$ cat src/rtl/perf_counter_bank.sv
// rtl/perf_counter_bank.sv - bank of event counters with sticky overflow, snapshot shadows and indexed read port
module perf_counter_bank #(
  parameter int NUM_CNT  = 8,
  parameter int WIDTH    = 32,
  parameter int SATURATE = 0,
  parameter int IDX_W    = (NUM_CNT > 1) ? $clog2(NUM_CNT) : 1
) (
  input  logic               clk,
  input  logic               rst,
  input  logic [NUM_CNT-1:0] inc,
  input  logic               freeze,
  input  logic               clr_all,
  input  logic               clr_en,
  input  logic [IDX_W-1:0]   clr_idx,
  input  logic               snap,
  input  logic               rd_en,
  input  logic [IDX_W-1:0]   rd_idx,
  input  logic               rd_shadow,
  output logic               rd_valid,
  output logic [WIDTH-1:0]   rd_data,
  output logic               rd_ovf,
  output logic               ovf_any
);

  localparam logic [WIDTH-1:0] ALL_ONES = {WIDTH{1'b1}};

  logic [WIDTH-1:0]   cnt        [NUM_CNT];
  logic [WIDTH-1:0]   shadow     [NUM_CNT];
  logic [NUM_CNT-1:0] ovf;
  logic [NUM_CNT-1:0] shadow_ovf;

  logic [WIDTH-1:0]   sel_data;
  logic               sel_ovf;

  // Live counters and shadows: rst > clr_all > channel clear > increment.
  // Shadows always capture the pre-update live values of the same cycle.
  always_ff @(posedge clk) begin
    if (rst || clr_all) begin
      for (int i = 0; i < NUM_CNT; i++) begin
        cnt[i]    <= '0;
        shadow[i] <= '0;
      end
      ovf        <= '0;
      shadow_ovf <= '0;
    end else begin
      if (snap) begin
        for (int i = 0; i < NUM_CNT; i++) begin
          shadow[i] <= cnt[i];
        end
        shadow_ovf <= ovf;
      end
      for (int i = 0; i < NUM_CNT; i++) begin
        // An out-of-range clr_idx never matches any channel, so it is ignored.
        if (clr_en && (clr_idx == IDX_W'(i))) begin
          cnt[i] <= '0;
          ovf[i] <= 1'b0;
        end else if (inc[i] && !freeze) begin
          if (cnt[i] == ALL_ONES) begin
            ovf[i] <= 1'b1;
            cnt[i] <= (SATURATE != 0) ? ALL_ONES : '0;
          end else begin
            cnt[i] <= cnt[i] + 1'b1;
          end
        end
      end
    end
  end

  // Read mux; out-of-range indices fall through to zero.
  always_comb begin
    sel_data = '0;
    sel_ovf  = 1'b0;
    for (int i = 0; i < NUM_CNT; i++) begin
      if (rd_idx == IDX_W'(i)) begin
        sel_data = rd_shadow ? shadow[i]     : cnt[i];
        sel_ovf  = rd_shadow ? shadow_ovf[i] : ovf[i];
      end
    end
  end

  // Registered read response; data holds when no read is issued.
  always_ff @(posedge clk) begin
    if (rst) begin
      rd_valid <= 1'b0;
      rd_data  <= '0;
      rd_ovf   <= 1'b0;
    end else if (rd_en) begin
      rd_valid <= 1'b1;
      rd_data  <= sel_data;
      rd_ovf   <= sel_ovf;
    end else begin
      rd_valid <= 1'b0;
    end
  end

  // Overflow summary taken straight from the flag registers.
  always_comb begin
    ovf_any = |ovf;
  end

endmodule

$ cat config.mk
export PLATFORM = ihp-sg13g2
export DESIGN_NAME = perf_counter_bank
export DESIGN_NICKNAME = d
export VERILOG_FILES = /design/src/rtl/perf_counter_bank.sv
export SDC_FILE = /design/constraint.sdc
export NUM_CORES = 1
export LEC_CHECK = 0
export BUFFER_PORTS_ARGS = -buffer_cell sg13g2_buf_2
export CAP_MARGIN = 20
export CORE_MARGIN = 20
export CORE_UTILIZATION = 30
export CTS_BUF_LIST = sg13g2_buf_2 sg13g2_buf_4 sg13g2_buf_8
export CTS_CLUSTER_DIAMETER = 150
export DETAILED_ROUTE_END_ITERATION = 10
export SETUP_SLACK_MARGIN = 0.02
export SLEW_MARGIN = 15
export SYNTH_ARGS = -nofsm -noshare
export SYNTH_HDL_FRONTEND = slang
export SYNTH_SLANG_ARGS = --single-unit
export TNS_END_PERCENT = 50
$ cat constraint.sdc
create_clock -name clk -period 1.8 [get_ports clk]
set_input_delay 0.09 -clock clk [delete_from_list [all_inputs] [get_ports clk]]
set_output_delay 0.09 -clock clk [all_outputs]
set_load 0.005 [all_outputs]
# Yosys cells after proc, flatten, opt, wreduce, memory -nomap -nowiden
# Memories as Yosys holds them, arrays and structs flattened.
# Cells that the tools add are included.
# Widths: inputs -> output; s select.
[totals]
reg_bits = 50
word_cells = 287
ram_bits = 512
n_memories = 2
inputBits = 22
[memory_table]
columns = ["memory", "words", "word_bits", "read_ports", "rd_ports_with_merged_regs", "write_ports", "line_no", "source"]
rows = [
  ["cnt", 8, 32, 8, 0, 8, "27", "logic [WIDTH-1:0] cnt [NUM_CNT];"],
  ["shadow", 8, 32, 8, 0, 8, "28", "logic [WIDTH-1:0] shadow [NUM_CNT];"],
]
[op_classes]
n_bitwise = 32
eq_ne = 22
n_addsub = 8
reduce_logical = 37
n_mux = 174
[op_table]
columns = ["cell", "n"]
rows = [
  ["$mux 32", 48],
  ["$add 32x1->32 const B", 8],
  ["$eq 32x32->1 const B", 8],
  ["$mux 1", 126],
  ["$or 1x1->1", 32],
  ["$eq 3x3->1 const B", 8],
  ["$logic_and 1x1->1", 16],
  ["$reduce_and 2->1", 8],
  ["$reduce_or 2->1", 8],
  ["$eq 3x2->1 const B", 4],
  ["$reduce_or 8->1", 1],
  ["$eq 3x1->1 const B", 2],
  ["$logic_not 3->1", 2],
  ["$logic_not 1->1", 1],
  ["$logic_or 1x1->1", 1],
]

# Depth between registers and ports, before layout
# Gate-level depths: netlist of the first run.
[depth]
word_depth = 9
mapped_depth = 12
depth_no_buf = 6

# Worst setup path before layout of the first run
# No wires, ideal clock.
[synth_path]
path_kind = "reg-to-reg"
from = "memory cnt[0][14]"
to = "memory cnt[0][7]"
path_slack_ns = 0.297
setup_ns = 0.120
stages_incl_launch_ff = 12
required_ns = 1.680
arrival_ns = 1.383
n_path_buf = 5
path_cell_list = "dfrbpq_1 > buf_4 > nand4_1 > nor4_2 > buf_4 > and3_1 > nand4_1 > buf_4 > o21ai_1 > buf_4 > buf_8 > nor2_1"
[synth_rtl]
columns = ["item", "line_no"]
rows = [
  ["start, declared", "27"],
]

==> results.md, run 1 <==
Pwr:
- The largest voltage drop on the vdd net is 0.01406 V.
- The power density relative to cell area is 413.0 nW/um^2.
- Of the total power, the share spent switching nets is 0.1622.
- The total net switching power is 4.128 mW.
- The combinational group share of total power is 0.046.
- Of the total power, the clock network draws 0.287.
- The sequential group share of total power is 0.667.
- The internal portion of the total power is 21.30 mW.
- The leakage power is 7496 nW.
- Summing internal, switching and leakage power gives 25.44 mW.

Finish:
- The net count of the finished layout is 4024.
- In the layout the commonest cells are 562 x sg13g2_dfrbpq_1, 562 x sg13g2_tiehi, 423 x sg13g2_buf_1.
- The repair_antennas step left the layout with diodes totalling 0.
- Of the cells placed in the final design, the portion with a size suffix greater than 1 is 0.07955.
- Fill cells in the final layout number 11390.
- The number of standard cells in the layout, taps in and fillers out is 4010.
- The relative area change from synthesis to final layout is 14.39%.

Clock network:
- The total clock buffers created by CTS is 88.
- The sink count of the clock tree is 562.
- The clock latency on the worst-skew pair is 0.39 ns.
- The CTS tree is done.
- The H-tree was split into 4 levels.
- The cell at the root of the clock tree is sg13g2_buf_8.
- The longest clock path from root to sink contains 3 buffers.
- Clock-pin slew was measured on the worst setup and hold paths at 0.04 ns.

GRT:
- Global routing finished with a remaining overflow of 0.
- The global routing usage summed across all routing layers is 0.08498.
- The number of antenna violations at the first check in global routing is 0.
- The first-pass GRT wire length is 203100 um.
- The via count of the first global-routing pass is 24840.
- Entering global routing, the biggest net connects 17 pins.

Setup path:
- The depth of the most critical reg-to-reg path is 7.
- STA classifies the critical path endpoint as a flop.
- The worst register-to-register path has a setup slack of 0.14 ns.
- The type of the worst setup path is input pin to flop.
- The largest driver fanout on the critical path is 8.
- The most critical setup path has its startpoint at rst.
- The endpoint of the worst register-to-register path is cnt[1][72].
- The data arrival time at the worst-slack endpoint is 1.96 ns.
- The data required time at the worst endpoint is 2.06 ns.
- The kind of start point of the critical path is an input pin.
- In this run the critical register-to-register path is launched from cnt[1][88].
- The critical path capture point is shadow[0][122].

Detailed routing:
- The violation count after the first detailed-routing iteration is 1918.
- The per-cell routed wire length is 35.97 um.
- The detailed router placed 25030 vias in this run.
- The post-detailed-routing wire length is 144200 um.
- The DRC violation count after routing is 0.
- The average via count per standard cell is 6.241.
- The detailed-router iteration count before antenna repair is 6.
- Once detail routing completed, the nets flagged for antenna violations numbered 0.

Yosys:
- The part of the Yosys area used for sequential elements is 0.5115.
- The count of unique library cells instantiated by Yosys is 36.
- Synthesis handed over a netlist of 3223 instances.
- The mean instance size in the synthesized netlist is 16.71 sq um.
- The yosys synthesis warning count is 1.
- After synthesis the netlist holds a flip-flop and latch count of 562.
- The synthesized area is 53840 sq um.

Place:
- The final estimated routing congestion in global placement is 0.5810.
- The worst-case setup slack after placement is 0.01969 ns.
- Once detailed placement completed, the half-perimeter wirelength came to 118900 um.
- After detailed placement, the design holds a cell count of 3903.
- Buffers placed on the I/O ports in this run total 56.

Job:
- The tool flagged a number of max-cap violations equal to 0.

Hold path:
- The path class of the tightest hold or removal check is input pin to flop.

Status:
- The final reports fail on fanout limit.
- The run finished, with violations left.

Floorplanning:
- In this run the vertical extent of the chip is 463.6 um.
- The number of tap cells added at floorplan is 0.
- The number of placement rows is 111.
- The region available for standard cell placement spans 177600 sq um.
- The area enclosed by the die boundary is 215000 sq um.
- The starting density of the core is 0.3031.
- The horizontal extent of the die is 463.6 um.
- During I/O placement, the number of pins put on the boundary was 57.

Timing:
- Setup repair after global routing could not meet its margin everywhere.
- The count of pins over their slew limit came to 0.
- The max-fanout violation count is 1.
- The minimum setup slack in the final design is 0.1028 ns.
- Static timing analysis puts the maximum clock frequency at 0.5892 GHz.
- The minimum clock period is 1.697 ns.
- The share of the clock period used by the worst path is 0.9429.
- The total negative slack is 0 ns.
- The transition time of the tightest slew-check pin is 0.4458 ns.
- Setup violations remaining at the end of the flow were counted as 0.
- The hold violation total from the final report is 0.
- On the final layout, the worst clock skew is 0.01831 ns.
- The max-slew headroom at the worst pin is 0.8222.
[final cells by class]
class                      instances  area (sq um)  area share
clock buffer                      97          2288     0.03715
clock inverter                     1         18.14   0.0002946
inverter                         327          1780     0.02890
multi-input combinational       1838         20290      0.3295
sequential                       562         27530      0.4470
tie                              562          4079     0.06622
timing repair buffer             623          5603     0.09097
[worst max-delay path, cell delays in order]
cell                  delay [ns]
sg13g2_dlygate4sd3_1        0.36
sg13g2_buf_2                0.10
sg13g2_or2_1                0.18
sg13g2_buf_2                0.18
sg13g2_nor2_1               0.15
sg13g2_buf_4                0.18
sg13g2_buf_8                0.10
sg13g2_buf_1                0.22
sg13g2_buf_1                0.22
sg13g2_a22oi_1              0.11
sg13g2_inv_1                0.05
[how the worst min path moves through the flow]
stage / endpoint / cells past startpoint / start
detailed placement: rd_valid / 2 / rst
finish: rd_data[28] / 4 / rd_en
global route: rd_data[28] / 4 / rd_en
CTS: cnt[0][0] / 5 / inc[0]
floorplan: rd_valid / 2 / rst
global placement: rd_valid / 2 / rst
[through the flow]
| step | area (sq um) | util | hold WS, ns |
|---|---|---|---|
| after floorplan | 57910 | - | 0.2338 |
| after global placement | 59120 | 0.3328 | 0.2490 |
| after detailed placement | 59130 | 0.3329 | 0.2494 |
| after CTS | 61550 | 0.3465 | 0.001413 |
| after global routing | 61590 | 0.3467 | 0.003817 |
| final | 61590 | 0.3467 | 0.04066 |
[cells in the mapped netlist (all sizes together)]
cell	n	area share
dfrbpq	562	0.51
buf	495	0.079
a22oi	369	0.074
inv	327	0.033
nor2	300	0.041
xor2	126	0.034
mux2	121	0.041
nand2	115	0.016
xnor2	114	0.031
o21ai	104	0.018
nand3	99	0.017
a21oi	91	0.015
a221oi	75	0.020
nand4	69	0.014
and2	49	0.0083
nor2b	29	0.0049
nor3	28	0.0049
nor4	28	0.0077
and4	25	0.0067
nand2b	19	0.0034
and3	18	0.0042
a21o	16	0.0038
or2	16	0.0027
or3	13	0.0031
mux4	6	0.0042
nand3b	6	0.0014
or4	2	0.00054
tiehi	1	0.00013
[power by group through the flow]
| stage | Combinational [mW] | Clock (mW) | Sequential, mW |
|---|---|---|---|
| 2_1_floorplan | 0.652 | 0 | 17.1 |
| 3_3_place_gp | 1.11 | 0 | 17.1 |
| 3_5_place_dp | 1.12 | 0 | 17.1 |
| 4_1_cts | 1.13 | 7.29 | 17.0 |
| 5_1_grt | 1.26 | 7.75 | 17.0 |
| 6_report | 1.18 | 7.29 | 17.0 |
[sequential cells by signal, summed over array words and instances (netlist names)]
register / flops
rd_data: 32
ovf: 8
rd_valid: 1
cnt: 256
shadow_ovf: 8
rd_ovf: 1
shadow: 256
[cells by family after synthesis]
logic type	count (synthesis)	synth area share
buffers and inverters	822	0.1123
AND/OR/NAND/NOR	816	0.1351
flip-flops	562	0.5115
multiplexers	127	0.04503
AO/OA/AOI/OAI	655	0.1312
other	1	0.0001348
XOR/XNOR	240	0.06472
[routing by layer]
metal   up-vias  part of all wire  global-route usage  routed length, um
Metal1    12280                 -                   -                  -
Metal2    11580              0.45              0.1879              64600
Metal3     1110              0.47              0.1454              67460
Metal4       56             0.074            0.008471              10710
Metal5        -             0.010            0.002319               1473
[timing repair]
action | 4_1_cts | 5_1_grt
setup buffers | 2 | 1
hold buffers | 6 | 0
hold endpoints to repair | 10 | 0
resized for setup | 0 | 3
pin swaps | 1 | 1
gates cloned | 0 | 0
endpoints found under the setup margin | 3 | 94
No activity file was read; power rests on OpenSTA's default activity.
==> run 2: changes to the inputs <==
Settings changed: CORE_ASPECT_RATIO from default to 1.1.
==> run 2 against run 1 <==
Effect of this change: the run still ends with fanout limit unresolved; non-clock buffer count is 31 higher; routed wire length is 0.96% higher; sequential power hardly changed; die area hardly changed; combinational power hardly changed; via count is 2.4% higher; register-to-register slack hardly changed; clock skew is 0.0020 ns higher; cell count is 0.77% higher; count of clock-buffer cells in the layout stayed put; global-route usage is 0.14 points higher; core utilization is 0.26 points higher; critical endpoint is now cnt[1][117]; largest cell class unchanged.
==> results.md, run 2 (same netlist as run 1, synthesis figures left out) <==
Place:
- The number of placed instances, taps included is 3926.
- The half-perimeter wire length after detailed placement is 119400 um.
- At the end of routability-driven placement, the weighted congestion stood at 0.5650.
- Prior to clock tree synthesis, the placed netlist has a worst setup slack of -0.08216 ns.
- The count of buffers added on input and output ports is 56.

Setup path:
- Walking the worst path, the cells encountered are and4_1 > nand4_1 > nor4_2 > buf_2 > nand4_1 > nand2b_2 > buf_8 > buf_2 > nor2_1.
- The critical path is of the flop to flop type.
- The buffers plus inverters on the worst setup path is 3.
- On the worst path, the slowest cell contributes a delay of 0.24 ns.
- The worst setup path is launched from a flop.
- Data on the critical path arrives at its endpoint at 1.95 ns.
- The worst setup path is captured at a flop.
- In this design, the largest share of critical-path delay is due to simple AND/OR/NAND/NOR gates.
- Along the worst path, the maximum fanout reaches 8.
- On the critical path, the stage with the largest delay is an instance of sg13g2_dfrbpq_1.
- The data required time at the worst endpoint is 2.08 ns.

Floorplanning:
- In this run the count of I/O pins placed on the die edge is 57.
- The die covers 215000 sq um.
- For this configuration, the core starts out at a cell density of 0.3042.
- From left edge to right edge, the die measures 443.9 um.
- After floorplanning, the core was divided into 116 placement rows.
- Across the placement rows, the number of tap cells is 0.
- The floorplan step set the die height to 484.3 um.
- In this run the standard cell core region covers 177000 sq um.

GRT:
- Entering global routing, the biggest net connects 17 pins.
- The first global-routing pass estimated 205300 um of wire.
- After global routing the overflow that remains totals 0.
- Across every metal layer, demand over resource in global routing totals 0.08637.
- The number of antenna violations at the first check in global routing came to 0.
- The via count of the first global-routing pass was 24890.

Timing:
- Adding up every negative setup slack in the final design gives 0 ns.
- Setup repair after global routing could not meet its margin everywhere.
- The minimum setup slack in the final design is 0.1335 ns.
- Clock skew on the completed layout was measured at 0.02033 ns.
- The transition time of the tightest slew-check pin is 0.5968 ns.
- Derived from the worst setup path, the maximum achievable clock frequency is 0.6000 GHz.
- Of the available clock period, the critical path in the final layout requires 0.9259.
- The count of pins over their slew limit was 0.
- Setup violations remaining at the end of the flow were counted as 0.
- The max-fanout violation count is 1.
- The hold violation total from the final report is 0.
- In this run the tightest slew margin relative to its limit is 0.7620.
- The minimum clock period is 1.667 ns.

Finish:
- The area taken by flip-flops and latches is 27540 sq um.
- The repair_antennas step left the layout with diodes totalling 0.
- The net count of the finished layout is 4055.
- The largest registers in the layout are cnt x256, shadow x256, rd_data x32.
- The most common cell after layout, fill and taps aside is sg13g2_tiehi.
- The filler cells instantiated in the layout total 11310.
- In the final layout, the share of cells above drive strength 1 is 0.08315.
- The library cells used most frequently in the layout, excluding fill and tap cells, are 562 x sg13g2_tiehi, 560 x sg13g2_dfrbpq_1, 443 x sg13g2_buf_1.
- The finished layout holds 4041 standard cells, fillers aside.
- The multi-input combinational cells in the finished layout cover a total of 20310 sq um.
- Relative to the synthesized area, the layout overhead comes to 14.83%.

Pwr:
- The power density relative to cell area is 412.5 nW/um^2.
- Summed over all cells, the static leakage comes to 7455 nW.
- The largest voltage drop on the vdd net is 0.01079 V.
- The share of total power dissipated in combinational logic is 0.047.
- The design draws 25.50 mW.
- The net switching fraction of the power is 0.1644.
- The share of power burned in the clock network is 0.287.
- The sequential group share of total power is 0.666.
- The analysis attributes to net switching a power of 4.192 mW.
- The internal power of the cells totals 21.30 mW.

Clock network:
- The clock edge transition at the registers on the reported setup and hold paths is 0.03 ns.
- Clock tree synthesis found a total of 562 sinks.
- In this run, CTS created clock tree buffers numbering 88.
- The longest clock path from root to sink contains 3 buffers.
- The later pin in the worst-skew pair is clocked with a latency of 0.40 ns.
- In this run the clock root is driven by a sg13g2_buf_8.
- The H-tree level count is 4.
- TritonCTS built the clock tree.

Detailed routing:
- The number of vias after detailed routing is 25630.
- In this run, the number of DRC markers left after iteration 0 of detailed routing was 2272.
- The per-cell routed wire length is 36.04 um.
- Dividing the detail-routed via count by the number of cells gives 6.342.
- The post-detailed-routing wire length is 145600 um.
- The detailed router put a total of 69750 um of wire on Metal2.
- The remaining number of nets flagged by the antenna check after routing is 0.
- After detailed routing, the number of remaining DRC violations is 0.
- Detailed routing placed a total of 61310 um of wire on Metal3.
- After detailed routing, the Metal4 layer carries 13960 um of wire.
- The pre-antenna-repair detailed-routing pass consisted of 5 iterations.

Status:
- The final reports fail on fanout limit.
- The run finished, with violations left.

Hold path:
- The type of the worst min-delay path is input pin to flop.

Job:
- Across the run, the number of max-cap violations was 0.
## run 2: repair_timing
| item | 4_1_cts | 5_1_grt |
|---|---|---|
| resized for setup | 1 | 14 |
| endpoints found under the hold margin | 4 | 2 |
| endpoints found under the setup margin | 1 | 108 |
| pin swaps | 0 | 12 |
| hold buffers | 3 | 2 |
| setup buffers | 0 | 12 |
## run 2: through the flow
step	cell area, sq um	hold slack, ns	util
after floorplan	57910	0.2338	-
final	61830	0.06337	0.3493
after global placement	59250	0.2244	0.3347
after CTS	61620	0.01160	0.3481
after global routing	61830	0.001606	0.3493
after detailed placement	59250	0.2264	0.3348
## run 2: metal layers
metal | vias up | part of all wire | GRT usage
Metal1 | 12320 | - | -
Metal2 | 12040 | 0.48 | 0.2054
Metal3 | 1230 | 0.42 | 0.1319
Metal4 | 42 | 0.096 | 0.01547
Metal5 | - | 0.0042 | 0.0008204
## run 2: worst min-delay path, stage by stage
cell	delay, ns
sg13g2_buf_2	0.10
sg13g2_nor2b_1	0.12
sg13g2_xnor2_1	0.08
sg13g2_nor2_1	0.03
## run 2: final cells by class
type,count,area share
tie,562,0.06597
timing repair buffer,654,0.09406
multi-input combinational,1838,0.3285
inverter,327,0.02879
sequential,562,0.4454
clock buffer,97,0.03701
clock inverter,1,0.0002935
## run 2: power groups by stage
stage | registers [mW] | logic, mW | clock network [mW]
floorplan | 17.1 | 0.652 | 0
global placement | 17.2 | 1.14 | 0
detailed placement | 17.2 | 1.14 | 0
CTS | 17.0 | 1.15 | 7.30
global route | 17.0 | 1.29 | 7.77
finish | 17.0 | 1.20 | 7.32
## run 2: final timing paths
| check | endpoint | startpoint | slack, ns | depth (start not counted) |
|---|---|---|---|---|
| max | cnt[1][117] | cnt[1][119] | 0.13 | 9 |
| min | cnt[0][96] | inc[3] | 0.06 | 4 |
| max reg2reg | cnt[1][117] | cnt[1][119] | 0.13 | 9 |
| min reg2reg | shadow[1][31] | cnt[1][31] | 0.31 | 2 |
==> run 3: changes to the inputs <==
Settings changed: CORE_ASPECT_RATIO 1.1 to 1.4, HOLD_SLACK_MARGIN from default to 0.05.
==> run 3 against run 2 <==
Effect of this change: design area decreased by 0.26%; critical path depth unchanged; the flow still finishes with violations (fanout limit); worst setup slack lost 0.015 ns; total power fell by 0.10%; cell count decreased by 0.67%; die area increased by 0.21%; via count is 1.5% lower; combinational power is essentially flat; critical path type unchanged; non-clock buffer count shrank 27; count of clock-buffer cells in the layout stayed put; register-to-register slack worse by 0.02 ns; largest power group unchanged.
==> results.md, run 3 (same netlist as run 1, synthesis figures left out) <==
Timing:
- Setup violations remaining at the end of the flow were counted as 0.
- At the pin with the least slew margin, the transition time is 0.9662 ns.
- The clock arrives with 0.01140 ns of skew.
- The top achievable clock speed is 0.5946 GHz.
- The count of pins over their slew limit is 0.
- Setup repair after global routing could not meet its margin everywhere.
- The minimum clock period is 1.682 ns.
- The max-fanout violation count was 1.
- The max-slew headroom at the worst pin is 0.6147.
- The share of the clock period used by the worst path is 0.9344.
- The hold violation total from the final report is 0.

Setup path:
- The largest driver fanout on the critical path is 7.
- The kind of start point of the critical path is a flop.
- STA classifies the critical path endpoint as a flop.
- For the worst setup path, the data arrival time is 1.93 ns.
- The type of the worst setup path is flop to flop.
- Data on the critical path is required at its endpoint by 2.04 ns.

Status:
- The flow ran to the end, but the final reports show violations.
- The final reports fail on fanout limit.

Clock network:
- At the later pin of the worst-skew pair, clock insertion delay measures 0.37 ns.
- The maximum clock insertion buffer count is 3.
- Clock tree synthesis selected as its root buffer the cell sg13g2_buf_8.
- CTS saw 562 sinks.
- Clock-pin slew was measured on the worst setup and hold paths at 0.03 ns.
- The CTS tree is done.
- The H-tree level count is 4.
- The total clock buffers created by CTS is 88.

Place:
- The final estimated routing congestion in global placement is 0.5843.
- The HPWL after detailed placement is 114600 um.
- The number of placed instances, taps included is 3900.
- In this run the tool buffered the top-level ports with 56 buffer cells.

Detailed routing:
- Dividing the detail-routed wire length by the instance count gives 34.69 um.
- The violation count after the first detailed-routing iteration is 2259.
- The number of vias after detailed routing is 25250.
- Using the TritonRoute via totals, the vias-per-cell ratio works out to 6.289.
- The post-detailed-routing wire length is 139300 um.
- The DRC violation count after routing is 0.
- The detailed-router iteration count before antenna repair is 5.
- The detail route stage leaves a number of antenna-violating nets equal to 0.

Job:
- The tool flagged a number of max-cap violations equal to 0.

Finish:
- The net count of the finished layout is 4028.
- The area growth from synthesis to layout is 14.53%.
- The number of antenna diodes in the final layout is 0.
- The layout cell share with drive strength beyond 1 is 0.08072.
- The top cell types in the final layout, fill and taps aside, are 562 x sg13g2_tiehi, 560 x sg13g2_dfrbpq_1, 424 x sg13g2_buf_1.
- The library cell used most frequently in the layout, excluding fill and tap cells, is sg13g2_tiehi.
- The largest registers in the layout are cnt x256, shadow x256, rd_data x32.
- The finished layout holds 4014 standard cells, fillers aside.

GRT:
- The aggregate global routing overflow is 0.
- The first global-routing pass estimated 196100 um of wire.
- The global routing usage summed across all routing layers is 0.08142.
- The via count of the first global-routing pass is 23990.
- The largest net degree at the start of global routing is 17.
- The number of antenna violations at the first check in global routing is 3.

Pwr:
- The leakage power is 7451 nW.
- The power density relative to cell area is 413.2 nW/um^2.
- Across the VDD grid, the largest voltage drop is 0.01277 V.
- The total power after layout is 25.48 mW.

Floorplanning:
- The number of top-level pins is 57.
- The flow inserted 0 tap cells.
- Measured along the x axis, the die boundary spans 398.0 um.
- The floorplan step defined a die boundary enclosing 215400 sq um.
- The placeable core region is 177100 sq um.
- For this configuration, the core starts out at a cell density of 0.3041.
- The die height is 541.3 um.
- The number of placement rows is 131.

Hold path:
- The type of the worst min-delay path is input pin to flop.
-- run 3: area by class of cell --
type	count	area (sq um)
fillers	11390	115400
flip-flops and latches	562	27540
multi-input cells	1838	20300
repair buffers	627	5666
tie cells	562	4079
clock buffers	97	2288
inverters	327	1780
clock inverters	1	18.14
-- run 3: critical path: stages, from the launching register on --
cell,delay (ns)
sg13g2_dfrbpq_1,0.26
sg13g2_and4_1,0.23
sg13g2_nand2_2,0.14
sg13g2_nor4_2,0.17
sg13g2_buf_1,0.16
sg13g2_nand4_1,0.17
sg13g2_nand2b_1,0.10
sg13g2_buf_8,0.10
sg13g2_buf_1,0.15
sg13g2_nor2_1,0.08
-- run 3: repair_timing --
item                                   in CTS  in global routing
gates cloned                                0                  0
hold buffers                                8                  1
endpoints found under the hold margin      10                  1
pin swaps                                   1                  7
setup buffers                               2                  5
setup endpoints to repair                  32                126
resized for setup                           1                  7
-- run 3: final timing paths --
kind / from / end / slack (ns) / cells past startpoint
max: cnt[1][8] / cnt[1][24] / 0.12 / 9
min: rd_en / rd_data[24] / 0.14 / 3
max reg2reg: cnt[1][8] / cnt[1][24] / 0.12 / 9
min reg2reg: shadow[0][50] / shadow[0][50] / 0.32 / 2
-- run 3: per-stage QoR --
stage / utilization / hold WS (ns) / setup slack (ns) / TNS (ns) / cell area (sq um)
2_1_floorplan: - / 0.2338 / 0.2973 / 0 / 57910
3_3_place_gp: 0.3338 / 0.2236 / -0.2790 / -5.696 / 59110
3_5_place_dp: 0.3338 / 0.2280 / -0.2769 / -5.698 / 59110
4_1_cts: 0.3478 / 0.05874 / 0.04120 / 0 / 61580
5_1_grt: 0.3482 / 0.05233 / -0.009273 / -0.009273 / 61660
6_report: 0.3482 / 0.1384 / 0.1181 / 0 / 61660
-- run 3: where the power goes --
part / switching (mW) / internal (mW)
registers: 0.0205 / 16.9
clock network: 3.33 / 3.97
logic: 0.811 / 0.389
-- run 3: per-layer routing --
metal | GRT usage | wire length (um)
Metal5 | 0.0001098 | 230
Metal4 | 0.008966 | 12700
Metal3 | 0.1146 | 54660
Metal2 | 0.2125 | 71670
